This run uses the ASAP7 PDK with modified .lib files. The gates' delay, capacitance and power values were changed, so the results differ from those of the original ASAP7. The other PDK files (.lef, .gds, wire RC) are unchanged.

**config.mk**
```make
export PLATFORM = asap7
export DESIGN_NAME = tbcc_encoder
export DESIGN_NICKNAME = d
export VERILOG_FILES = /design/src/rtl/tbcc_encoder.sv
export SDC_FILE = /design/constraint.sdc
export NUM_CORES = 1
export LEC_CHECK = 0
export BUFFER_PORTS_ARGS = -buffer_cell BUFx2_ASAP7_75t_R
export CAP_MARGIN = 0
export CORE_MARGIN = 1
export CORE_UTILIZATION = 29
export CORNER = WC
export DETAILED_ROUTE_END_ITERATION = 8
export GPL_TIMING_DRIVEN = 0
export PLACE_DENSITY = 0.59
export SYNTH_ARGS = -nofsm -noshare
export SYNTH_HDL_FRONTEND = slang
export SYNTH_SLANG_ARGS = --single-unit
export WC_NLDM_LIB_FILES = /design/modified/asap7sc7p5t_AO_RVT_SS_nldm_211120.lib /design/modified/asap7sc7p5t_INVBUF_RVT_SS_nldm_220122.lib /design/modified/asap7sc7p5t_OA_RVT_SS_nldm_211120.lib /design/modified/asap7sc7p5t_SIMPLE_RVT_SS_nldm_211120.lib /design/modified/asap7sc7p5t_SEQ_RVT_SS_nldm_220123.lib
```
**constraint.sdc**
```tcl
# times in ps, capacitances in fF
create_clock -name clk -period 865 [get_ports clk]
set_clock_uncertainty 5 [all_clocks]
set_input_delay 259.5 -clock clk [delete_from_list [all_inputs] [get_ports clk]]
set_output_delay 259.5 -clock clk [all_outputs]
set_load 3 [all_outputs]
```
**src/rtl/tbcc_encoder.sv**
```systemverilog
// ---------------------------------------------------------------------------
// tbcc_encoder
//   Rate-1/2 tail-biting convolutional encoder, K=7, G1=171 (X), G2=133 (Y).
//   Collects one block of BLOCK_BITS randomized bits into a single buffer,
//   preloads the shift state with the last six bits of that block, then
//   replays the block and emits one (X,Y) pair per bit. Input and output
//   phases never overlap.
//
// Parameters
//   BLOCK_BITS : data bits per FEC block (7..1024)
//   CNT_W      : counter width, 2**CNT_W must exceed BLOCK_BITS
//
// Ports
//   clk        : rising-edge clock
//   reset      : asynchronous active-low reset
//   in_valid   : randomized data bit present
//   in_bit     : randomized data bit
//   in_ready   : encoder accepts in_bit this cycle (registered)
//   out_valid  : coded pair present (registered)
//   out_x      : G1 output bit
//   out_y      : G2 output bit
//   out_last   : final pair of the block
//   out_ready  : downstream accepts the pair this cycle
// ---------------------------------------------------------------------------
module tbcc_encoder #(
  parameter int BLOCK_BITS = 96,
  parameter int CNT_W      = 10
) (
  input  logic clk,
  input  logic reset,
  input  logic in_valid,
  input  logic in_bit,
  output logic in_ready,
  output logic out_valid,
  output logic out_x,
  output logic out_y,
  output logic out_last,
  input  logic out_ready
);

  // Address width actually needed to index the block buffer; CNT_W is at
  // least this wide, so the low bits of a counter are a valid index.
  localparam int AW = (BLOCK_BITS > 1) ? $clog2(BLOCK_BITS) : 1;
  localparam logic [CNT_W-1:0] LAST = CNT_W'(BLOCK_BITS - 1);

  typedef enum logic [1:0] {
    COLLECT,
    PRIME,
    ENCODE
  } state_t;

  state_t                state;
  logic [CNT_W-1:0]      wr_cnt;
  logic [CNT_W-1:0]      rd_cnt;
  logic [6:1]            st;
  logic [BLOCK_BITS-1:0] blk_mem;

  logic [6:1]            prime_st;
  logic [6:1]            adv_st;
  logic [CNT_W-1:0]      nxt_cnt;
  logic                  cur_u;
  logic                  nxt_u;
  logic                  take_in;

  // st[1] holds the most recent bit, st[6] the oldest.
  function automatic logic [1:0] code_pair(input logic u, input logic [6:1] s);
    code_pair = {u ^ s[1] ^ s[2] ^ s[3] ^ s[6],
                 u ^ s[2] ^ s[3] ^ s[5] ^ s[6]};
  endfunction

  assign take_in = (state == COLLECT) && in_valid && in_ready;

  // The pair after an accepted one is computed from the already-shifted
  // state and the next buffer bit, so a new pair is ready every cycle.
  // When rd_cnt is the last index nxt_u points past the block; that value
  // is never used because the block ends on that acceptance.
  always_comb begin
    prime_st = '0;
    for (int i = 1; i <= 6; i++) begin
      prime_st[i] = blk_mem[BLOCK_BITS - i];
    end
    cur_u   = blk_mem[rd_cnt[AW-1:0]];
    adv_st  = {st[5:1], cur_u};
    nxt_cnt = rd_cnt + 1'b1;
    nxt_u   = blk_mem[nxt_cnt[AW-1:0]];
  end

  // Block buffer: written only while collecting, no reset needed since
  // every location is rewritten before it is read.
  always_ff @(posedge clk) begin
    if (take_in) begin
      blk_mem[wr_cnt[AW-1:0]] <= in_bit;
    end
  end

  // Control FSM with registered handshake and data outputs. The first
  // ENCODE cycle only loads the output register (out_valid still 0), which
  // gives the two-cycle latency from the last input bit to the first pair.
  always_ff @(posedge clk or negedge reset) begin
    if (!reset) begin
      state     <= COLLECT;
      wr_cnt    <= '0;
      rd_cnt    <= '0;
      st        <= '0;
      in_ready  <= 1'b1;
      out_valid <= 1'b0;
      out_x     <= 1'b0;
      out_y     <= 1'b0;
      out_last  <= 1'b0;
    end else begin
      case (state)
        COLLECT: begin
          if (take_in) begin
            if (wr_cnt == LAST) begin
              wr_cnt   <= '0;
              in_ready <= 1'b0;
              state    <= PRIME;
            end else begin
              wr_cnt <= wr_cnt + 1'b1;
            end
          end
        end

        PRIME: begin
          st     <= prime_st;
          rd_cnt <= '0;
          state  <= ENCODE;
        end

        ENCODE: begin
          if (!out_valid) begin
            {out_x, out_y} <= code_pair(cur_u, st);
            out_last       <= (rd_cnt == LAST);
            out_valid      <= 1'b1;
          end else if (out_ready) begin
            st <= adv_st;
            if (out_last) begin
              rd_cnt    <= '0;
              out_valid <= 1'b0;
              out_x     <= 1'b0;
              out_y     <= 1'b0;
              out_last  <= 1'b0;
              in_ready  <= 1'b1;
              state     <= COLLECT;
            end else begin
              rd_cnt         <= nxt_cnt;
              {out_x, out_y} <= code_pair(nxt_u, adv_st);
              out_last       <= (nxt_cnt == LAST);
            end
          end
        end

        default: begin
          state     <= COLLECT;
          in_ready  <= 1'b1;
          out_valid <= 1'b0;
        end
      endcase
    end
  end

endmodule

```
**asap7_excerpts/config.mk**
```make
# From asap7/config.mk (excerpt)
# The design's config.mk overrides what is set with ?=.
export DONT_USE_CELLS          = *x1p*_ASAP7* *xp*_ASAP7*
export DONT_USE_CELLS          += SDF* ICG*
export IO_PLACER_H             ?= M4
export IO_PLACER_V             ?= M5
export MIN_ROUTING_LAYER       ?= M2
export MIN_CLK_ROUTING_LAYER   ?= M4
export MAX_ROUTING_LAYER       ?= M7
```
**asap7_excerpts/tech.lef**
```lef
# From asap7/lef/asap7_tech_1x_201209.lef (excerpt)
LAYER M2
  TYPE ROUTING ;
  DIRECTION HORIZONTAL ;
  WIDTH 0.018 ;
  PITCH 0.045 0.036 ;
END M2
LAYER M3
  TYPE ROUTING ;
  DIRECTION VERTICAL ;
  PITCH 0.036 ;
  WIDTH 0.018 ;
END M3
LAYER M4
  TYPE ROUTING ;
  DIRECTION HORIZONTAL ;
  PITCH 0.048 ;
  WIDTH 0.024 ;
END M4
LAYER M5
  TYPE ROUTING ;
  DIRECTION VERTICAL ;
  PITCH 0.048 ;
  WIDTH 0.024 ;
END M5
LAYER M6
  TYPE ROUTING ;
  DIRECTION HORIZONTAL ;
  PITCH 0.064 ;
  WIDTH 0.032 ;
END M6
LAYER M7
  TYPE ROUTING ;
  DIRECTION VERTICAL ;
  PITCH 0.064 ;
  WIDTH 0.032 ;
  TYPE ROUTING ;
  DIRECTION VERTICAL ;
END M7
# From asap7/lef/asap7sc7p5t_28_R_1x_220121a.lef (excerpt)
SITE asap7sc7p5t
  CLASS CORE ;
  SIZE 0.054 BY 0.270 ;
END asap7sc7p5t
```
**asap7_excerpts/setRC.tcl**
```tcl
# From asap7/setRC.tcl (excerpt)
# Resistance in kohm and capacitance in fF, per um of wire. Final timing uses extracted values instead.
set_layer_rc -layer M2 -resistance 4.62311E-02 -capacitance 1.84542E-01
set_layer_rc -layer M3 -resistance 3.63251E-02 -capacitance 1.53955E-01
set_layer_rc -layer M4 -resistance 2.03083E-02 -capacitance 1.89434E-01
set_layer_rc -layer M5 -resistance 1.93005E-02 -capacitance 1.71593E-01
set_layer_rc -layer M6 -resistance 1.18619E-02 -capacitance 1.76146E-01
set_layer_rc -layer M7 -resistance 1.25311E-02 -capacitance 1.47030E-01
set_wire_rc -signal -resistance 3.23151E-02 -capacitance 1.73323E-01
set_wire_rc -clock -resistance 5.13971E-02 -capacitance 1.44549E-01
```
**asap7_excerpts/modified/cells.lib**
```liberty
/* modified .lib (not the original values) */
/* Excerpt of the modified library that the flow read. Cells: for some kinds of gate, the type with
   the most instances after synthesis of run 1. Some cells of the worst setup path after synthesis
   of run 1 are included. Delay tables are given for some arcs of that path, cut to the rows and
   columns near its slews and loads. Of an arc's conditions, only those that set its delay on the
   path are kept. Further tables are examples, with their first few index points only. All files
   have the units and conditions of the first. Other cells, attributes and tables are omitted. */
/* /design/modified/asap7sc7p5t_AO_RVT_SS_nldm_211120.lib (modified) */
library (asap7sc7p5t_AO_RVT_SS_nldm_211120) {
  delay_model : table_lookup;
  capacitive_load_unit (1,ff);
  leakage_power_unit : "1pW";
  time_unit : "1ps";
  voltage_unit : "1V";
  input_threshold_pct_fall : 50;
  input_threshold_pct_rise : 50;
  nom_voltage : 0.63;
  output_threshold_pct_fall : 50;
  output_threshold_pct_rise : 50;
  slew_lower_threshold_pct_fall : 10;
  slew_lower_threshold_pct_rise : 10;
  slew_upper_threshold_pct_fall : 90;
  slew_upper_threshold_pct_rise : 90;
  lu_table_template (delay_template_7x7_x1) {
    variable_1 : input_net_transition;
    variable_2 : total_output_net_capacitance;
  }
  power_lut_template (power_template_7x7_x1) {
    variable_1 : input_transition_time;
    variable_2 : total_output_net_capacitance;
  }
  cell (AO21x1_ASAP7_75t_R) {
    area : 0.08748;
    leakage_power () {
      value : 2042.33;
    }
    pin (Y) {
      direction : output;
      function : "(A1 * A2) + (B)";
      internal_power () {
        related_pin : "B";
        when : "(!A1 * !A2)";
        rise_power (power_template_7x7_x1) {
          index_1 ("5, 10");
          index_2 ("0.72, 1.44");
          values ( \
            "0.105686, 0.109153", \
            "0.102625, 0.106226" \
          );
        }
      }
    }
    pin (A1) {
      direction : input;
      capacitance : 0.499071;
      rise_capacitance : 0.499071;
      fall_capacitance : 0.491848;
    }
    pin (A2) {
      direction : input;
      capacitance : 0.512404;
      rise_capacitance : 0.512174;
      fall_capacitance : 0.512404;
    }
    pin (B) {
      direction : input;
      capacitance : 0.513267;
      rise_capacitance : 0.509581;
      fall_capacitance : 0.513267;
    }
  }
  cell (AO222x2_ASAP7_75t_R) {
    area : 0.17496;
    pin (Y) {
      direction : output;
      function : "(A1 * A2) + (B1 * B2) + (C1 * C2)";
      timing () {
        related_pin : "C1";
        timing_sense : positive_unate;
        timing_type : combinational;
        when : "(A1 * !A2 * B1 * !B2 * C2)";
        cell_fall (delay_template_7x7_x1) {
          index_1 ("20, 40");
          index_2 ("1.44, 2.88");
          values ( \
            "93.1792, 103.135", \
            "100.386, 110.338" \
          );
        }
      }
    }
    pin (A1) {
      direction : input;
      capacitance : 0.490697;
      rise_capacitance : 0.48689;
      fall_capacitance : 0.490697;
    }
    pin (A2) {
      direction : input;
      capacitance : 0.461761;
      rise_capacitance : 0.461761;
      fall_capacitance : 0.46075;
    }
    pin (B1) {
      direction : input;
      capacitance : 0.487717;
      rise_capacitance : 0.483419;
      fall_capacitance : 0.487717;
    }
    pin (B2) {
      direction : input;
      capacitance : 0.446435;
      rise_capacitance : 0.446435;
      fall_capacitance : 0.444711;
    }
    pin (C1) {
      direction : input;
      capacitance : 0.531024;
      rise_capacitance : 0.531024;
      fall_capacitance : 0.530063;
    }
    pin (C2) {
      direction : input;
      capacitance : 0.488956;
      rise_capacitance : 0.488956;
      fall_capacitance : 0.483655;
    }
  }
}
/* /design/modified/asap7sc7p5t_INVBUF_RVT_SS_nldm_220122.lib (modified) */
library (asap7sc7p5t_INVBUF_RVT_SS_nldm_211120) {
  lu_table_template (delay_template_7x7_x1) {
    variable_1 : input_net_transition;
    variable_2 : total_output_net_capacitance;
  }
  cell (BUFx2_ASAP7_75t_R) {
    area : 0.0729;
    leakage_power () {
      value : 1489.86;
    }
    pin (Y) {
      direction : output;
      function : "A";
    }
    pin (A) {
      direction : input;
      capacitance : 0.460915;
      rise_capacitance : 0.460915;
      fall_capacitance : 0.460801;
    }
  }
  cell (BUFx3_ASAP7_75t_R) {
    area : 0.08748;
    pin (Y) {
      direction : output;
      function : "A";
      timing () {
        related_pin : "A";
        timing_sense : positive_unate;
        timing_type : combinational;
        cell_fall (delay_template_7x7_x1) {
          index_1 ("10, 20, 40");
          index_2 ("1.44, 2.88");
          values ( \
            "42.5555, 48.0078", \
            "48.4391, 53.8968", \
            "59.6331, 65.0493" \
          );
        }
      }
    }
    pin (A) {
      direction : input;
      capacitance : 0.534813;
      rise_capacitance : 0.534767;
      fall_capacitance : 0.534813;
    }
  }
  cell (INVx1_ASAP7_75t_R) {
    area : 0.04374;
    leakage_power () {
      value : 565.726;
    }
    pin (Y) {
      direction : output;
      function : "!A";
      timing () {
        related_pin : "A";
        timing_sense : negative_unate;
        timing_type : combinational;
        cell_rise (delay_template_7x7_x1) {
          index_1 ("5, 10, 20");
          index_2 ("0.72, 1.44");
          values ( \
            "8.34627, 12.2836", \
            "9.83262, 13.7971", \
            "12.7764, 16.8242" \
          );
        }
      }
    }
    pin (A) {
      direction : input;
      capacitance : 0.520889;
      rise_capacitance : 0.520889;
      fall_capacitance : 0.520301;
    }
  }
}
/* /design/modified/asap7sc7p5t_OA_RVT_SS_nldm_211120.lib (modified) */
library (asap7sc7p5t_OA_RVT_SS_nldm_211120) {
  lu_table_template (delay_template_7x7_x1) {
    variable_1 : input_net_transition;
    variable_2 : total_output_net_capacitance;
  }
  cell (OA211x2_ASAP7_75t_R) {
    area : 0.11664;
    leakage_power () {
      value : 2671.22;
    }
    pin (Y) {
      direction : output;
      function : "(A1 * B * C) + (A2 * B * C)";
    }
    pin (A1) {
      direction : input;
      capacitance : 0.37559;
      rise_capacitance : 0.373545;
      fall_capacitance : 0.37559;
    }
    pin (A2) {
      direction : input;
      capacitance : 0.399564;
      rise_capacitance : 0.399564;
      fall_capacitance : 0.399191;
    }
    pin (B) {
      direction : input;
      capacitance : 0.302902;
      rise_capacitance : 0.302902;
      fall_capacitance : 0.298746;
    }
    pin (C) {
      direction : input;
      capacitance : 0.311379;
      rise_capacitance : 0.311379;
      fall_capacitance : 0.305663;
    }
  }
  cell (OAI22x1_ASAP7_75t_R) {
    area : 0.1458;
    pin (Y) {
      direction : output;
      function : "(!A1 * !A2) + (!B1 * !B2)";
      timing () {
        related_pin : "B2";
        timing_sense : negative_unate;
        timing_type : combinational;
        when : "(A1 * A2 * !B1)";
        cell_rise (delay_template_7x7_x1) {
          index_1 ("20, 40, 80");
          index_2 ("0.72, 1.44");
          values ( \
            "35.4057, 42.8429", \
            "44.8977, 53.3073", \
            "57.695, 68.781" \
          );
        }
      }
    }
    pin (A1) {
      direction : input;
      capacitance : 0.81869;
      rise_capacitance : 0.812153;
      fall_capacitance : 0.81869;
    }
    pin (A2) {
      direction : input;
      capacitance : 0.933576;
      rise_capacitance : 0.933576;
      fall_capacitance : 0.931907;
    }
    pin (B1) {
      direction : input;
      capacitance : 0.747144;
      rise_capacitance : 0.747144;
      fall_capacitance : 0.745063;
    }
    pin (B2) {
      direction : input;
      capacitance : 0.86193;
      rise_capacitance : 0.86193;
      fall_capacitance : 0.852767;
    }
  }
}
/* /design/modified/asap7sc7p5t_SIMPLE_RVT_SS_nldm_211120.lib (modified) */
library (asap7sc7p5t_SIMPLE_RVT_SS_nldm_211120) {
  lu_table_template (delay_template_7x7_x1) {
    variable_1 : input_net_transition;
    variable_2 : total_output_net_capacitance;
  }
  power_lut_template (power_template_7x7_x1) {
    variable_1 : input_transition_time;
    variable_2 : total_output_net_capacitance;
  }
  cell (AND2x2_ASAP7_75t_R) {
    area : 0.08748;
    pin (Y) {
      direction : output;
      function : "(A * B)";
      timing () {
        related_pin : "B";
        timing_sense : positive_unate;
        timing_type : combinational;
        cell_fall (delay_template_7x7_x1) {
          index_1 ("10, 20, 40, 80");
          index_2 ("1.44, 2.88");
          values ( \
            "37.6668, 43.5457", \
            "42.1357, 48.0117", \
            "51.1372, 56.9056", \
            "65.064, 71.3621" \
          );
        }
      }
    }
    pin (A) {
      direction : input;
      capacitance : 0.460921;
      rise_capacitance : 0.460921;
      fall_capacitance : 0.450269;
    }
    pin (B) {
      direction : input;
      capacitance : 0.5051;
      rise_capacitance : 0.504585;
      fall_capacitance : 0.5051;
    }
  }
  cell (AND3x1_ASAP7_75t_R) {
    area : 0.08748;
    leakage_power () {
      value : 2110.92;
    }
    pin (Y) {
      direction : output;
      function : "(A * B * C)";
    }
    pin (A) {
      direction : input;
      capacitance : 0.565128;
      rise_capacitance : 0.563457;
      fall_capacitance : 0.565128;
    }
    pin (B) {
      direction : input;
      capacitance : 0.526467;
      rise_capacitance : 0.526467;
      fall_capacitance : 0.517044;
    }
    pin (C) {
      direction : input;
      capacitance : 0.525653;
      rise_capacitance : 0.525653;
      fall_capacitance : 0.514409;
    }
  }
  cell (NAND2x1_ASAP7_75t_R) {
    area : 0.08748;
    leakage_power () {
      value : 968.905;
    }
    pin (Y) {
      direction : output;
      function : "(!A) + (!B)";
      timing () {
        related_pin : "A";
        timing_sense : negative_unate;
        timing_type : combinational;
        cell_fall (delay_template_7x7_x1) {
          index_1 ("80, 160");
          index_2 ("0.72, 1.44");
          values ( \
            "37.0879, 45.706", \
            "45.9025, 58.2536" \
          );
        }
      }
      internal_power () {
        related_pin : "B";
        rise_power (power_template_7x7_x1) {
          index_1 ("5, 10");
          index_2 ("0.72, 1.44");
          values ( \
            "0.195091, 0.201193", \
            "0.187079, 0.194719" \
          );
        }
      }
    }
    pin (A) {
      direction : input;
      capacitance : 0.850907;
      rise_capacitance : 0.850907;
      fall_capacitance : 0.821026;
    }
    pin (B) {
      direction : input;
      capacitance : 0.850488;
      rise_capacitance : 0.850404;
      fall_capacitance : 0.850488;
    }
  }
  cell (NOR2x1_ASAP7_75t_R) {
    area : 0.08748;
    leakage_power () {
      value : 1663.61;
    }
    pin (Y) {
      direction : output;
      function : "(!A * !B)";
      timing () {
        related_pin : "A";
        timing_sense : negative_unate;
        timing_type : combinational;
        cell_rise (delay_template_7x7_x1) {
          index_1 ("5, 10, 20");
          index_2 ("0.72, 1.44, 2.88");
          values ( \
            "18.407, 24.5451, 36.6874", \
            "20.5614, 26.745, 38.9372", \
            "24.2909, 30.5208, 42.7871" \
          );
        }
      }
    }
    pin (A) {
      direction : input;
      capacitance : 0.855587;
      rise_capacitance : 0.830914;
      fall_capacitance : 0.855587;
    }
    pin (B) {
      direction : input;
      capacitance : 0.869645;
      rise_capacitance : 0.869645;
      fall_capacitance : 0.868077;
    }
  }
  cell (OR3x1_ASAP7_75t_R) {
    area : 0.08748;
    leakage_power () {
      value : 949.375;
    }
    pin (Y) {
      direction : output;
      function : "(A) + (B) + (C)";
      timing () {
        related_pin : "A";
        timing_sense : positive_unate;
        timing_type : combinational;
        cell_rise (delay_template_7x7_x1) {
          index_1 ("5, 10");
          index_2 ("0.72, 1.44, 2.88");
          values ( \
            "20.2133, 25.3341, 35.1465", \
            "22.0458, 27.1917, 37.0504" \
          );
        }
      }
    }
    pin (A) {
      direction : input;
      capacitance : 0.378934;
      rise_capacitance : 0.378934;
      fall_capacitance : 0.378423;
    }
    pin (B) {
      direction : input;
      capacitance : 0.352523;
      rise_capacitance : 0.347973;
      fall_capacitance : 0.352523;
    }
    pin (C) {
      direction : input;
      capacitance : 0.352883;
      rise_capacitance : 0.346718;
      fall_capacitance : 0.352883;
    }
  }
  cell (TIEHIx1_ASAP7_75t_R) {
    area : 0.04374;
    leakage_power () {
      value : 1.27523;
    }
    pin (H) {
      direction : output;
      function : "1";
    }
  }
  cell (XNOR2x2_ASAP7_75t_R) {
    area : 0.16038;
    leakage_power () {
      value : 3903.15;
    }
    pin (Y) {
      direction : output;
      function : "(A * B) + (!A * !B)";
      timing () {
        related_pin : "A";
        timing_sense : positive_unate;
        timing_type : combinational;
        when : "B";
        cell_rise (delay_template_7x7_x1) {
          index_1 ("5, 10");
          index_2 ("1.44, 2.88, 5.76");
          values ( \
            "32.5482, 38.5549, 48.9336", \
            "33.8989, 39.9078, 50.2875" \
          );
        }
      }
    }
    pin (A) {
      direction : input;
      capacitance : 0.631534;
      rise_capacitance : 0.630964;
      fall_capacitance : 0.631534;
    }
    pin (B) {
      direction : input;
      capacitance : 0.601154;
      rise_capacitance : 0.601154;
      fall_capacitance : 0.541554;
    }
  }
}
/* /design/modified/asap7sc7p5t_SEQ_RVT_SS_nldm_220123.lib (modified) */
library (asap7sc7p5t_SEQ_RVT_SS_nldm_220123) {
  lu_table_template (delay_template_7x7) {
    variable_1 : input_net_transition;
    variable_2 : total_output_net_capacitance;
  }
  power_lut_template (passive_power_template_7x1) {
    variable_1 : input_transition_time;
  }
  cell (DFFASRHQNx1_ASAP7_75t_R) {
    area : 0.37908;
    pin (QN) {
      direction : output;
      function : "IQN";
      timing () {
        related_pin : "CLK";
        timing_sense : non_unate;
        timing_type : rising_edge;
        cell_fall (delay_template_7x7) {
          index_1 ("5, 10");
          index_2 ("2.88, 5.76");
          values ( \
            "105.972, 126.933", \
            "107.865, 128.812" \
          );
        }
      }
    }
    pin (CLK) {
      direction : input;
      capacitance : 0.360205;
      rise_capacitance : 0.360205;
      fall_capacitance : 0.359719;
    }
    pin (D) {
      direction : input;
      capacitance : 0.438083;
      rise_capacitance : 0.438083;
      fall_capacitance : 0.433005;
    }
    pin (RESETN) {
      direction : input;
      capacitance : 0.584341;
      rise_capacitance : 0.584341;
      fall_capacitance : 0.581885;
    }
    pin (SETN) {
      direction : input;
      capacitance : 0.85192;
      rise_capacitance : 0.85192;
      fall_capacitance : 0.851497;
    }
    ff (IQN,IQNN) {
      clear : "!SETN";
      clocked_on : "CLK";
      next_state : "!D";
      preset : "!RESETN";
    }
  }
  cell (DFFHQNx1_ASAP7_75t_R) {
    area : 0.2916;
    leakage_power () {
      value : 2140.8;
    }
    pin (QN) {
      direction : output;
      function : "IQN";
    }
    pin (CLK) {
      direction : input;
      capacitance : 0.37071;
      rise_capacitance : 0.370651;
      fall_capacitance : 0.37071;
      internal_power () {
        when : "(!D * !QN)";
        fall_power (passive_power_template_7x1) {
          index_1 ("5, 10, 20");
          values ( \
            "0.699518, 0.696258, 0.689908" \
          );
        }
      }
    }
    pin (D) {
      direction : input;
      capacitance : 0.435523;
      rise_capacitance : 0.435523;
      fall_capacitance : 0.430485;
    }
    ff (IQN,IQNN) {
      clocked_on : "CLK";
      next_state : "!D";
    }
  }
}
```
The following results are with the modified .lib, not the original.
## Cells and area after synthesis of run 1, for the excerpt's cell types

Instances and area:

| library cell | number | area of all instances (µm²) |
|---|---|---|
| AO21x1 | 143 | 12.510 |
| NAND2x1 | 97 | 8.486 |
| DFFHQNx1 | 96 | 27.994 |
| AND3x1 | 88 | 7.698 |
| AND2x2 | 80 | 6.998 |
| INVx1 | 75 | 3.280 |
| BUFx2 | 71 | 5.176 |
| NOR2x1 | 67 | 5.861 |
| OA211x2 | 50 | 5.832 |
| DFFASRHQNx1 | 33 | 12.510 |
| OR3x1 | 26 | 2.274 |
| XNOR2x2 | 16 | 2.566 |
| OAI22x1 | 8 | 1.166 |
| BUFx3 | 6 | 0.525 |
| AO222x2 | 2 | 0.350 |
| TIEHIx1 | 1 | 0.044 |
| other types (22) | 138 | 17.481 |
| all cells | 997 | 120.752 |

## Cell delays on the worst setup path before layout of run 1

No wires, ideal clock.

| launch | value |
|---|---|
| kind | reg2reg |
| clock arrival at the launching flip-flop | 0.0 ps |

Arc by arc:

| library cell | pins | edges | slew at the input (ps) | load (fF) | arc delay (ps) |
|---|---|---|---|---|---|
| DFFASRHQNx1 | CLK to QN | rise to fall | 0.0 | 3.19 | 106.3 |
| BUFx6f | A to Y | fall to fall | 64.2 | 8.18 | 77.0 |
| BUFx4f | A to Y | fall to fall | 36.7 | 5.16 | 65.8 |
| AND2x2 | B to Y | fall to fall | 33.1 | 0.51 | 44.3 |
| AO21x1 | B to Y | fall to fall | 14.6 | 0.53 | 47.0 |
| AO222x2 | C1 to Y | fall to fall | 21.4 | 0.85 | 89.6 |
| OAI22x1 | B2 to Y | fall to rise | 32.2 | 0.81 | 42.2 |
| OAI22x1 | A1 to Y | rise to fall | 55.8 | 1.82 | 53.1 |
| AOI21x1 | A1 to Y | fall to rise | 59.9 | 4.75 | 78.0 |
| NAND2x1 | A to Y | rise to fall | 118.1 | 0.30 | 35.2 |
| OA211x2 | B to Y | fall to fall | 33.7 | 0.30 | 92.5 |
| OA211x2 | B to Y | fall to fall | 30.3 | 0.43 | 91.5 |
| AO221x1 | C to Y | fall to fall | 34.2 | 0.53 | 72.0 |
| BUFx3 | A to Y | fall to fall | 25.8 | 0.43 | 47.9 |

| end of the path | value |
|---|---|
| arrival | 942.6 ps |
| data required time | 847.3 ps |
| path slack | -95.3 ps |

The following results are with the modified .lib, not the original.
==> results of run 1 <==
metal layers:
layer | global-route usage | vias up | share of wire
M1 | - | 3567 | -
M2 | 0.196 | 5400 | 0.40
M3 | 0.158 | 657 | 0.47
M4 | 0.0239 | 54 | 0.10
M5 | 0.0179 | 2 | 0.021
M6 | 0 | 0 | 0.00088
M7 | 0 | - | 0
synthesized netlist by cell type (all sizes together), types with 5 or more instances:
library cell	instances	area, um2
BUF	82	6.49
NAND2	97	8.49
OAI21	11	1.28
XNOR2	16	2.57
OR2	8	0.700
XOR2	6	0.962
OA211	50	5.83
AO22	5	0.656
NOR2	67	5.86
DFFASRHQN	33	12.5
OR3	26	2.27
AND2	80	7.00
AND4	9	0.919
AO32	9	1.05
AO221	14	2.04
OR4	19	1.94
AOI21	10	1.17
INV	75	3.28
AOI211	9	1.57
OAI22	8	1.17
AO21	143	12.5
DFFHQN	96	28.0
OA21	19	1.94
AND3	88	7.70
worst max path at each step:
stage | from | to | cells after the start
CTS | rd_cnt[1]$_DFFE_PN0P_ | out_y$_DFFE_PN0P_ | 13
finish | rd_cnt[1]$_DFFE_PN0P_ | out_y$_DFFE_PN0P_ | 13
detailed placement | rd_cnt[0]$_DFFE_PN0P_ | out_x$_DFFE_PN0P_ | 12
floorplan | rd_cnt[1]$_DFFE_PN0P_ | out_x$_DFFE_PN0P_ | 13
global route | rd_cnt[1]$_DFFE_PN0P_ | out_y$_DFFE_PN0P_ | 14
global placement | rd_cnt[0]$_DFFE_PN0P_ | out_x$_DFFE_PN0P_ | 12
through the flow:
step | util | instances
final | 0.327 | 1233
after global routing | 0.327 | 1233
after CTS | 0.326 | 1231
after detailed placement | 0.309 | 1189
after global placement | 0.308 | 1187
after floorplan | - | 1029
sequential cells by signal, indices dropped and copies added (netlist names):
register and count:
st 6, out_last 1, rd_cnt 10, state 2, wr_cnt 10, out_x 1
in_ready 1, blk_mem 96, out_valid 1, out_y 1
cells by family (layout without fill, tap and decap cells):
| kind of cell | Yosys count | after routing | share of synthesized area |
|---|---|---|---|
| flops | 129 | 129 | 0.335 |
| xor+xnor | 22 | 22 | 0.0292 |
| simple gates | 399 | 399 | 0.294 |
| other cells | 1 | 33 | 0.000362 |
| buf+inv | 157 | 211 | 0.0809 |
| compound gates | 289 | 289 | 0.260 |
cell type report:
cell class,instances,share of cell area
Clock inverter,11,0.00736
Tie cell,33,0.0107
Buffer,80,0.0536
Timing Repair Buffer,24,0.0177
Clock buffer,21,0.0281
Multi-Input combinational cell,710,0.525
Tap cell,150,0.0325
Sequential cell,129,0.301
Inverter,75,0.0245
timing repair:
| action | CTS | global route |
|---|---|---|
| pin swaps | 10 | 4 |
| gates resized for setup | 27 | 7 |
| gates cloned | 1 | 0 |
| setup buffers | 11 | 2 |
| endpoints found under the setup margin | 2 | 3 |
| hold buffers | 0 | 0 |
| hold endpoints to repair | 0 | 0 |
power by group through the flow:
stage,Clock [mW],Sequential (mW),Combinational [mW]
floorplan,0,0.396,0.272
CTS,0.169,0.396,0.321
finish,0.167,0.396,0.326
global route,0.174,0.399,0.338
detailed placement,0,0.405,0.317
global placement,0,0.405,0.316
==> flow_metrics.tcl, run 1 <==
set metrics [dict create \
    ys.warnings.count 1 \
    tightest_slew_ps 206 \
    cpPeakStageDelay_ps 143 \
    status "finished with violations" \
    syn_area_um2 121 \
    cts_buffer_depth 2 \
    worst_hold_slack_ps 52.1 \
    dp_slack_ps -210 \
    grt_pass1_wl_mm 4.96 \
    final_cell_mix "AO21x1, DFFHQNx1, NAND2x1" \
    gr-total-overflow 0 \
    n_antenna_cell 0 \
    end_kind "flip-flop" \
    dr.pass1.iters 4 \
    r2r_slack_ps -153 \
    hpwl_mm 2.48 \
    insertion_delay_ps 215 \
    cts_tree "built" \
    layout_commonest_cell "AO21x1" \
    num_vias 9680 \
    power_density_nw_per_um2 6600 \
    critical_path_class "reg2reg" \
    violations "setup timing" \
    cp_num_buf_inv 4 \
    required_ps 1060 \
    yosys_most_used_dff "DFFHQNx1" \
    postLayoutSetupSlackWorst_ps -153 \
    p_seq_frac 0.445 \
    timing.fmax_ghz 0.982 \
    syn_area_per_cell_um2 0.121 \
    total_power_uw 889 \
    p_comb_frac 0.367 \
    start_util 0.293 \
    area_growth_pct 11.6 \
    synth-seq-cells 129 \
    finalHoldViolations 0 \
    multi_input_area_um2 70.7 \
    port_buffers 8 \
    ir_drop_v 0.00184 \
    die_width_um 22.4 \
    p_switching_uw 242 \
    fp.dieH_um 22.4 \
    p_int_uw 645 \
    cts.sinks 129 \
    route.m3.wl_mm 1.61 \
    wl_per_cell_um 2.77 \
    fin_area_um2 135 \
    htreeDepth 4 \
    grt_max_degree 17 \
    drv_slew 0 \
    timing.rr.end "out_y$_DFFE_PN0P_" \
    cp_data_arrival_time_ps 1213 \
    grt.total_usage 0.0811 \
    drc 0 \
    cp_cell_sequence "BUFx6f > BUFx12f > OA211x2 > OR4x1 > OA211x2 > OAI22x1 > AOI21x1 > BUFx6f > BUFx6f > NOR2x2 > AOI211x1 > OA211x2 > AO221x1" \
    hold_path_class "in2async" \
    finalSetupTns_ps -322 \
    drtIter0Drc 250 \
    leakagePower_nw 1750 \
    core_um2 412 \
    fillers 1910 \
    cts_buffers 17 \
    swShare 0.273 \
    area.sequential_um2 40.5 \
    drive_gt1_frac 0.305 \
    setup_viol 3 \
    path_delay_family "compound AO/OA/AOI/OAI gates" \
    place_area_um2 127 \
    worst-path-max-fanout 7 \
    clockRootBuffer "BUFx4" \
    pin_count 10 \
    finalNetCount 1075 \
    synthDistinctLibCells 38 \
    critPathSlowestCell "DFFASRHQNx1" \
    wl_m2_mm 1.38 \
    grt_pass1_vias 8292 \
    finalWirelength_mm 3.41 \
    reg2reg_from "rd_cnt[1]$_DFFE_PN0P_" \
    gp_congestion 0.661 \
    post-route-min-period_ps 1018 \
    period_share 1.18 \
    ant_nets 0 \
    ys_seq_area_frac 0.335 \
    via_per_inst 7.85 \
    clkPwrFrac 0.188 \
    syn_inst 997 \
    drv_cap 0 \
    path_clk_slew_ps 40 \
    row_count 75 \
    wl_m4_um 351 \
    start_kind "flip-flop" \
    rsz0062_at_grt "true" \
    dieArea_um2 502 \
    ff2ff_path_depth 13 \
    slew_headroom 0.356 \
    synth-async-reset-ratio 0.256 \
]
(Power assumes the default switching activity.)
==> inputs of run 2 (changes only) <==
==> constraint.sdc (replaced) <==
# times in ps, capacitances in fF
create_clock -name clk -period 920 [get_ports clk]
set_clock_uncertainty 5 [all_clocks]
set_input_delay 276 -clock clk [delete_from_list [all_inputs] [get_ports clk]]
set_output_delay 276 -clock clk [all_outputs]
set_load 3 [all_outputs]
The following results are with the modified .lib, not the original.
==> flow_metrics.tcl, run 2 (synthesis gave the netlist of run 1 again) <==
set metrics [dict create \
    start_kind "flip-flop" \
    port_buffers 8 \
    clockRootBuffer "BUFx4" \
    power_density_nw_per_um2 6210 \
    drv_slew 0 \
    cts_tree "built" \
    grt_max_degree 17 \
    finalWirelength_mm 3.41 \
    critical_path_class "reg2reg" \
    status "finished with violations" \
    grt_pass1_vias 8292 \
    tightest_slew_ps 210 \
    rsz0062_at_grt "true" \
    worst-path-max-fanout 7 \
    ff2ff_path_depth 13 \
    cp_data_arrival_time_ps 1216 \
    final_cell_mix "AO21x1, DFFHQNx1, NAND2x1" \
    die_width_um 22.4 \
    finalNetCount 1074 \
    cpPeakStageDelay_ps 143 \
    post-route-min-period_ps 1018 \
    path_clk_slew_ps 40 \
    setup_viol 2 \
    row_count 75 \
    area.sequential_um2 40.5 \
    postLayoutSetupSlackWorst_ps -98.3 \
    wl_per_cell_um 2.77 \
    cts_buffers 17 \
    route.m3.wl_mm 1.60 \
    finalHoldViolations 0 \
    via_per_inst 7.83 \
    period_share 1.11 \
    dr.pass1.iters 5 \
    wl_m2_mm 1.38 \
    hold_buffers 0 \
    num_vias 9652 \
    timing.rr.end "out_y$_DFFE_PN0P_" \
    cp_cell_sequence "BUFx6f > BUFx12f > OA211x2 > OR4x1 > OA211x2 > OAI22x1 > AOI21x1 > BUFx6f > BUFx6f > NOR2x2 > AOI211x1 > OA211x2 > AO221x1" \
    drc 0 \
    dieArea_um2 502 \
    critPathSlowestCell "DFFASRHQNx1" \
    end_kind "flip-flop" \
    r2r_slack_ps -98 \
    fp.dieH_um 22.4 \
    cts_buffer_depth 2 \
    wl_m4_um 346 \
    multi_input_area_um2 70.7 \
    timing.fmax_ghz 0.982 \
    worst_hold_slack_ps 67.0 \
    largest_reg_flops 96 \
    ant_nets 0 \
    gp_congestion 0.661 \
    grt.total_usage 0.0811 \
    required_ps 1117 \
    cts.sinks 129 \
    slew_headroom 0.344 \
    start_util 0.293 \
    ir_drop_v 0.00173 \
    pin_count 10 \
    hold_path_class "in2async" \
    htreeDepth 4 \
    reg2reg_from "rd_cnt[1]$_DFFE_PN0P_" \
    hpwl_mm 2.48 \
    insertion_delay_ps 218 \
    fillers 1909 \
    layout_commonest_cell "AO21x1" \
    drv_cap 0 \
    dp_slack_ps -155 \
    leakagePower_nw 1750 \
    drtIter0Drc 221 \
    grt_pass1_wl_mm 4.96 \
    drive_gt1_frac 0.303 \
    gr-total-overflow 0 \
    core_um2 412 \
    violations "setup timing" \
    area_growth_pct 11.4 \
    n_antenna_cell 0 \
]
[run 2: cell count changes in the layout (fill, tap and decap cells not counted), sizes merged]
cell  delta
BUF      -1
[run 2: layer usage]
metal	GRT usage	part of all wire	up-vias
M7	0	0	-
M6	0	0.00088	0
M5	0.0179	0.022	2
M4	0.0239	0.10	60
M3	0.158	0.47	628
M2	0.196	0.41	5397
M1	-	-	3565
[run 2: repair_timing]
item	in CTS	in global routing
endpoints found under the setup margin	2	2
pin swaps	9	3
resized for setup	27	5
setup buffers	11	1
gates cloned	1	0
[run 2: worst max path at each step]
stage               slack [ps]                end                   from  cells after the start
floorplan                  -39  out_x$_DFFE_PN0P_  rd_cnt[1]$_DFFE_PN0P_                     13
global placement          -160  out_x$_DFFE_PN0P_  rd_cnt[0]$_DFFE_PN0P_                     12
detailed placement        -155  out_x$_DFFE_PN0P_  rd_cnt[0]$_DFFE_PN0P_                     12
CTS                        -78  out_y$_DFFE_PN0P_  rd_cnt[1]$_DFFE_PN0P_                     13
global route              -113  out_y$_DFFE_PN0P_  rd_cnt[1]$_DFFE_PN0P_                     14
finish                     -98  out_y$_DFFE_PN0P_  rd_cnt[1]$_DFFE_PN0P_                     13
[run 2: power breakdown]
part / internal, mW / switching, mW
combinational: 0.167 / 0.137
sequential: 0.334 / 0.0379
clock: 0.105 / 0.0524
[run 2: metrics by stage]
step | cell area (um2) | std cells | setup TNS [ps] | util | power, mW
floorplan | 122 | 1029 | -75.2 | - | 0.629
global placement | 127 | 1187 | -310 | 0.308 | 0.678
detailed placement | 127 | 1189 | -303 | 0.309 | 0.679
CTS | 134 | 1231 | -142 | 0.326 | 0.833
global route | 134 | 1232 | -206 | 0.326 | 0.856
finish | 134 | 1232 | -178 | 0.326 | 0.835
[run 2: area by class of cell]
class | instances | share of cell area
flip-flops and latches | 129 | 0.301
tie cells | 33 | 0.0107
multi-input cells | 710 | 0.526
clock buffers | 21 | 0.0282
plain buffers | 80 | 0.0528
clock inverters | 11 | 0.00737
well taps | 150 | 0.0325
inverters | 75 | 0.0245
repair buffers | 23 | 0.0171
[run 2: critical path, delay by kind of cell, from the launching register on]
family / cells / cell delay (ps)
buffers and inverters: 4 / 266
and+or+nand+nor: 2 / 86
DFF: 1 / 143
AOI/OAI and AO/OA: 7 / 502
==> inputs of run 3 (changes only) <==
==> constraint.sdc (replaced) <==
# times in ps, capacitances in fF
create_clock -name clk -period 850 [get_ports clk]
set_clock_uncertainty 5 [all_clocks]
set_input_delay 255 -clock clk [delete_from_list [all_inputs] [get_ports clk]]
set_output_delay 255 -clock clk [all_outputs]
set_load 3 [all_outputs]
The following results are with the modified .lib, not the original.
==> flow_metrics.tcl, run 3 (synthesis gave the netlist of run 1 again) <==
set metrics [dict create \
    post-route-min-period_ps 1017 \
    fin_cells 1233 \
    clockRootBuffer "BUFx4" \
    timing.fmax_ghz 0.983 \
    finalWirelength_mm 3.42 \
    n_antenna_cell 0 \
    critical_path_class "reg2reg" \
    p_seq_frac 0.445 \
    fp.dieH_um 22.4 \
    cts_tree "built" \
    start_util 0.293 \
    cpPeakStageDelay_ps 142 \
    period_share 1.20 \
    cp_num_buf_inv 4 \
    insertion_delay_ps 217 \
    p_int_uw 655 \
    layout_commonest_cell "AO21x1" \
    status "finished with violations" \
    area.sequential_um2 40.5 \
    cts_buffer_depth 2 \
    multi_input_area_um2 70.7 \
    core_um2 412 \
    p_comb_frac 0.366 \
    fin_area_um2 135 \
    worst-path-max-fanout 7 \
    path_clk_slew_ps 41 \
    grt.total_usage 0.0813 \
    violations "setup timing" \
    hpwl_mm 2.48 \
    setup_viol 3 \
    cts_buffers 17 \
    swShare 0.273 \
    power_density_nw_per_um2 6710 \
    critPathSlowestCell "DFFASRHQNx1" \
    gp_congestion 0.661 \
    required_ps 1047 \
    area_growth_pct 11.5 \
    dp_slack_ps -225 \
    hold_path_class "in2async" \
    cts.sinks 129 \
    fillers 1911 \
    largest_reg_flops 96 \
    start_kind "flip-flop" \
    p_switching_uw 247 \
    finalNetCount 1075 \
    via_per_inst 7.82 \
    pin_count 10 \
    row_count 75 \
    final_cell_mix "AO21x1, DFFHQNx1, NAND2x1" \
    htreeDepth 4 \
    ant_nets 0 \
    place_area_um2 127 \
    hold_buffers 0 \
    leakagePower_nw 1750 \
    drv_cap 0 \
    end_kind "flip-flop" \
    dp.cells 1189 \
    drive_gt1_frac 0.304 \
    drtIter0Drc 254 \
    clkPwrFrac 0.189 \
    gr-total-overflow 0 \
    die_width_um 22.4 \
    slew_headroom 0.377 \
    dieArea_um2 502 \
    num_vias 9640 \
    grt_max_degree 17 \
    tightest_slew_ps 199 \
    drc 0 \
    grt_pass1_vias 8306 \
    ir_drop_v 0.00187 \
    port_buffers 8 \
    finalHoldViolations 0 \
    wl_per_cell_um 2.77 \
    dr.pass1.iters 5 \
    cp_cell_sequence "BUFx6f > BUFx12f > OA211x2 > OR4x1 > OA211x2 > OAI22x1 > AOI21x1 > BUFx6f > BUFx6f > NOR2x2 > AOI211x1 > OA211x2 > AO221x1" \
    grt_pass1_wl_mm 4.97 \
    postLayoutSetupSlackWorst_ps -167 \
    cp_data_arrival_time_ps 1214 \
    rsz0062_at_grt "true" \
    worst_hold_slack_ps 46.1 \
    path_delay_family "compound AO/OA/AOI/OAI gates" \
    drv_slew 0 \
]
## run 3: power by group through the flow
| stage | combinational, mW | sequential (mW) | clock, mW |
|---|---|---|---|
| 2_1_floorplan | 0.277 | 0.403 | 0 |
| 3_3_place_gp | 0.321 | 0.412 | 0 |
| 3_5_place_dp | 0.323 | 0.412 | 0 |
| 4_1_cts | 0.327 | 0.403 | 0.172 |
| 5_1_grt | 0.343 | 0.406 | 0.177 |
| 6_report | 0.331 | 0.402 | 0.170 |
## run 3: through the flow
stage / TNS (ps) / power, mW / utilization
3_5_place_dp: -563 / 0.735 / 0.309
6_report: -365 / 0.904 / 0.327
5_1_grt: -408 / 0.926 / 0.327
4_1_cts: -316 / 0.901 / 0.326
3_3_place_gp: -576 / 0.734 / 0.308
2_1_floorplan: -215 / 0.680 / -
## run 3: final cells by class
class / count / area share
clock inverter: 11 / 0.00736
multi-input combinational: 710 / 0.525
sequential: 129 / 0.301
tap: 150 / 0.0325
inverter: 75 / 0.0245
clock buffer: 21 / 0.0281
buffer: 80 / 0.0536
tie: 33 / 0.0107
timing repair buffer: 24 / 0.0179
## run 3: final timing paths
check / end / slack [ps] / depth (start not counted) / start
min in group clk: in_ready$_DFFE_PN1P_ / 95 / 1 / in_ready$_DFFE_PN1P_
max: out_y$_DFFE_PN0P_ / -167 / 13 / rd_cnt[1]$_DFFE_PN0P_
max in group asynchronous: in_ready$_DFFE_PN1P_ / 562 / 3 / reset
min: rd_cnt[2]$_DFFE_PN0P_ / 46 / 1 / reset
max reg2reg: out_y$_DFFE_PN0P_ / -167 / 13 / rd_cnt[1]$_DFFE_PN0P_
min reg2reg: in_ready$_DFFE_PN1P_ / 95 / 1 / in_ready$_DFFE_PN1P_
## run 3: routing by layer
metal	up-vias	share of wire	global-route usage	routed length, um
M7	-	0	0	0
M6	0	0.0020	0	7
M5	6	0.020	0.0179	68
M4	51	0.10	0.0243	340
M3	611	0.47	0.158	1610
M2	5405	0.41	0.196	1390
M1	3567	-	-	-
## run 3: what timing repair did
item | 4_1_cts | 5_1_grt
cloned | 2 | 0
endpoints found under the setup margin | 3 | 3
gates resized for setup | 28 | 5
setup buffers | 11 | 1
pin swaps | 9 | 3
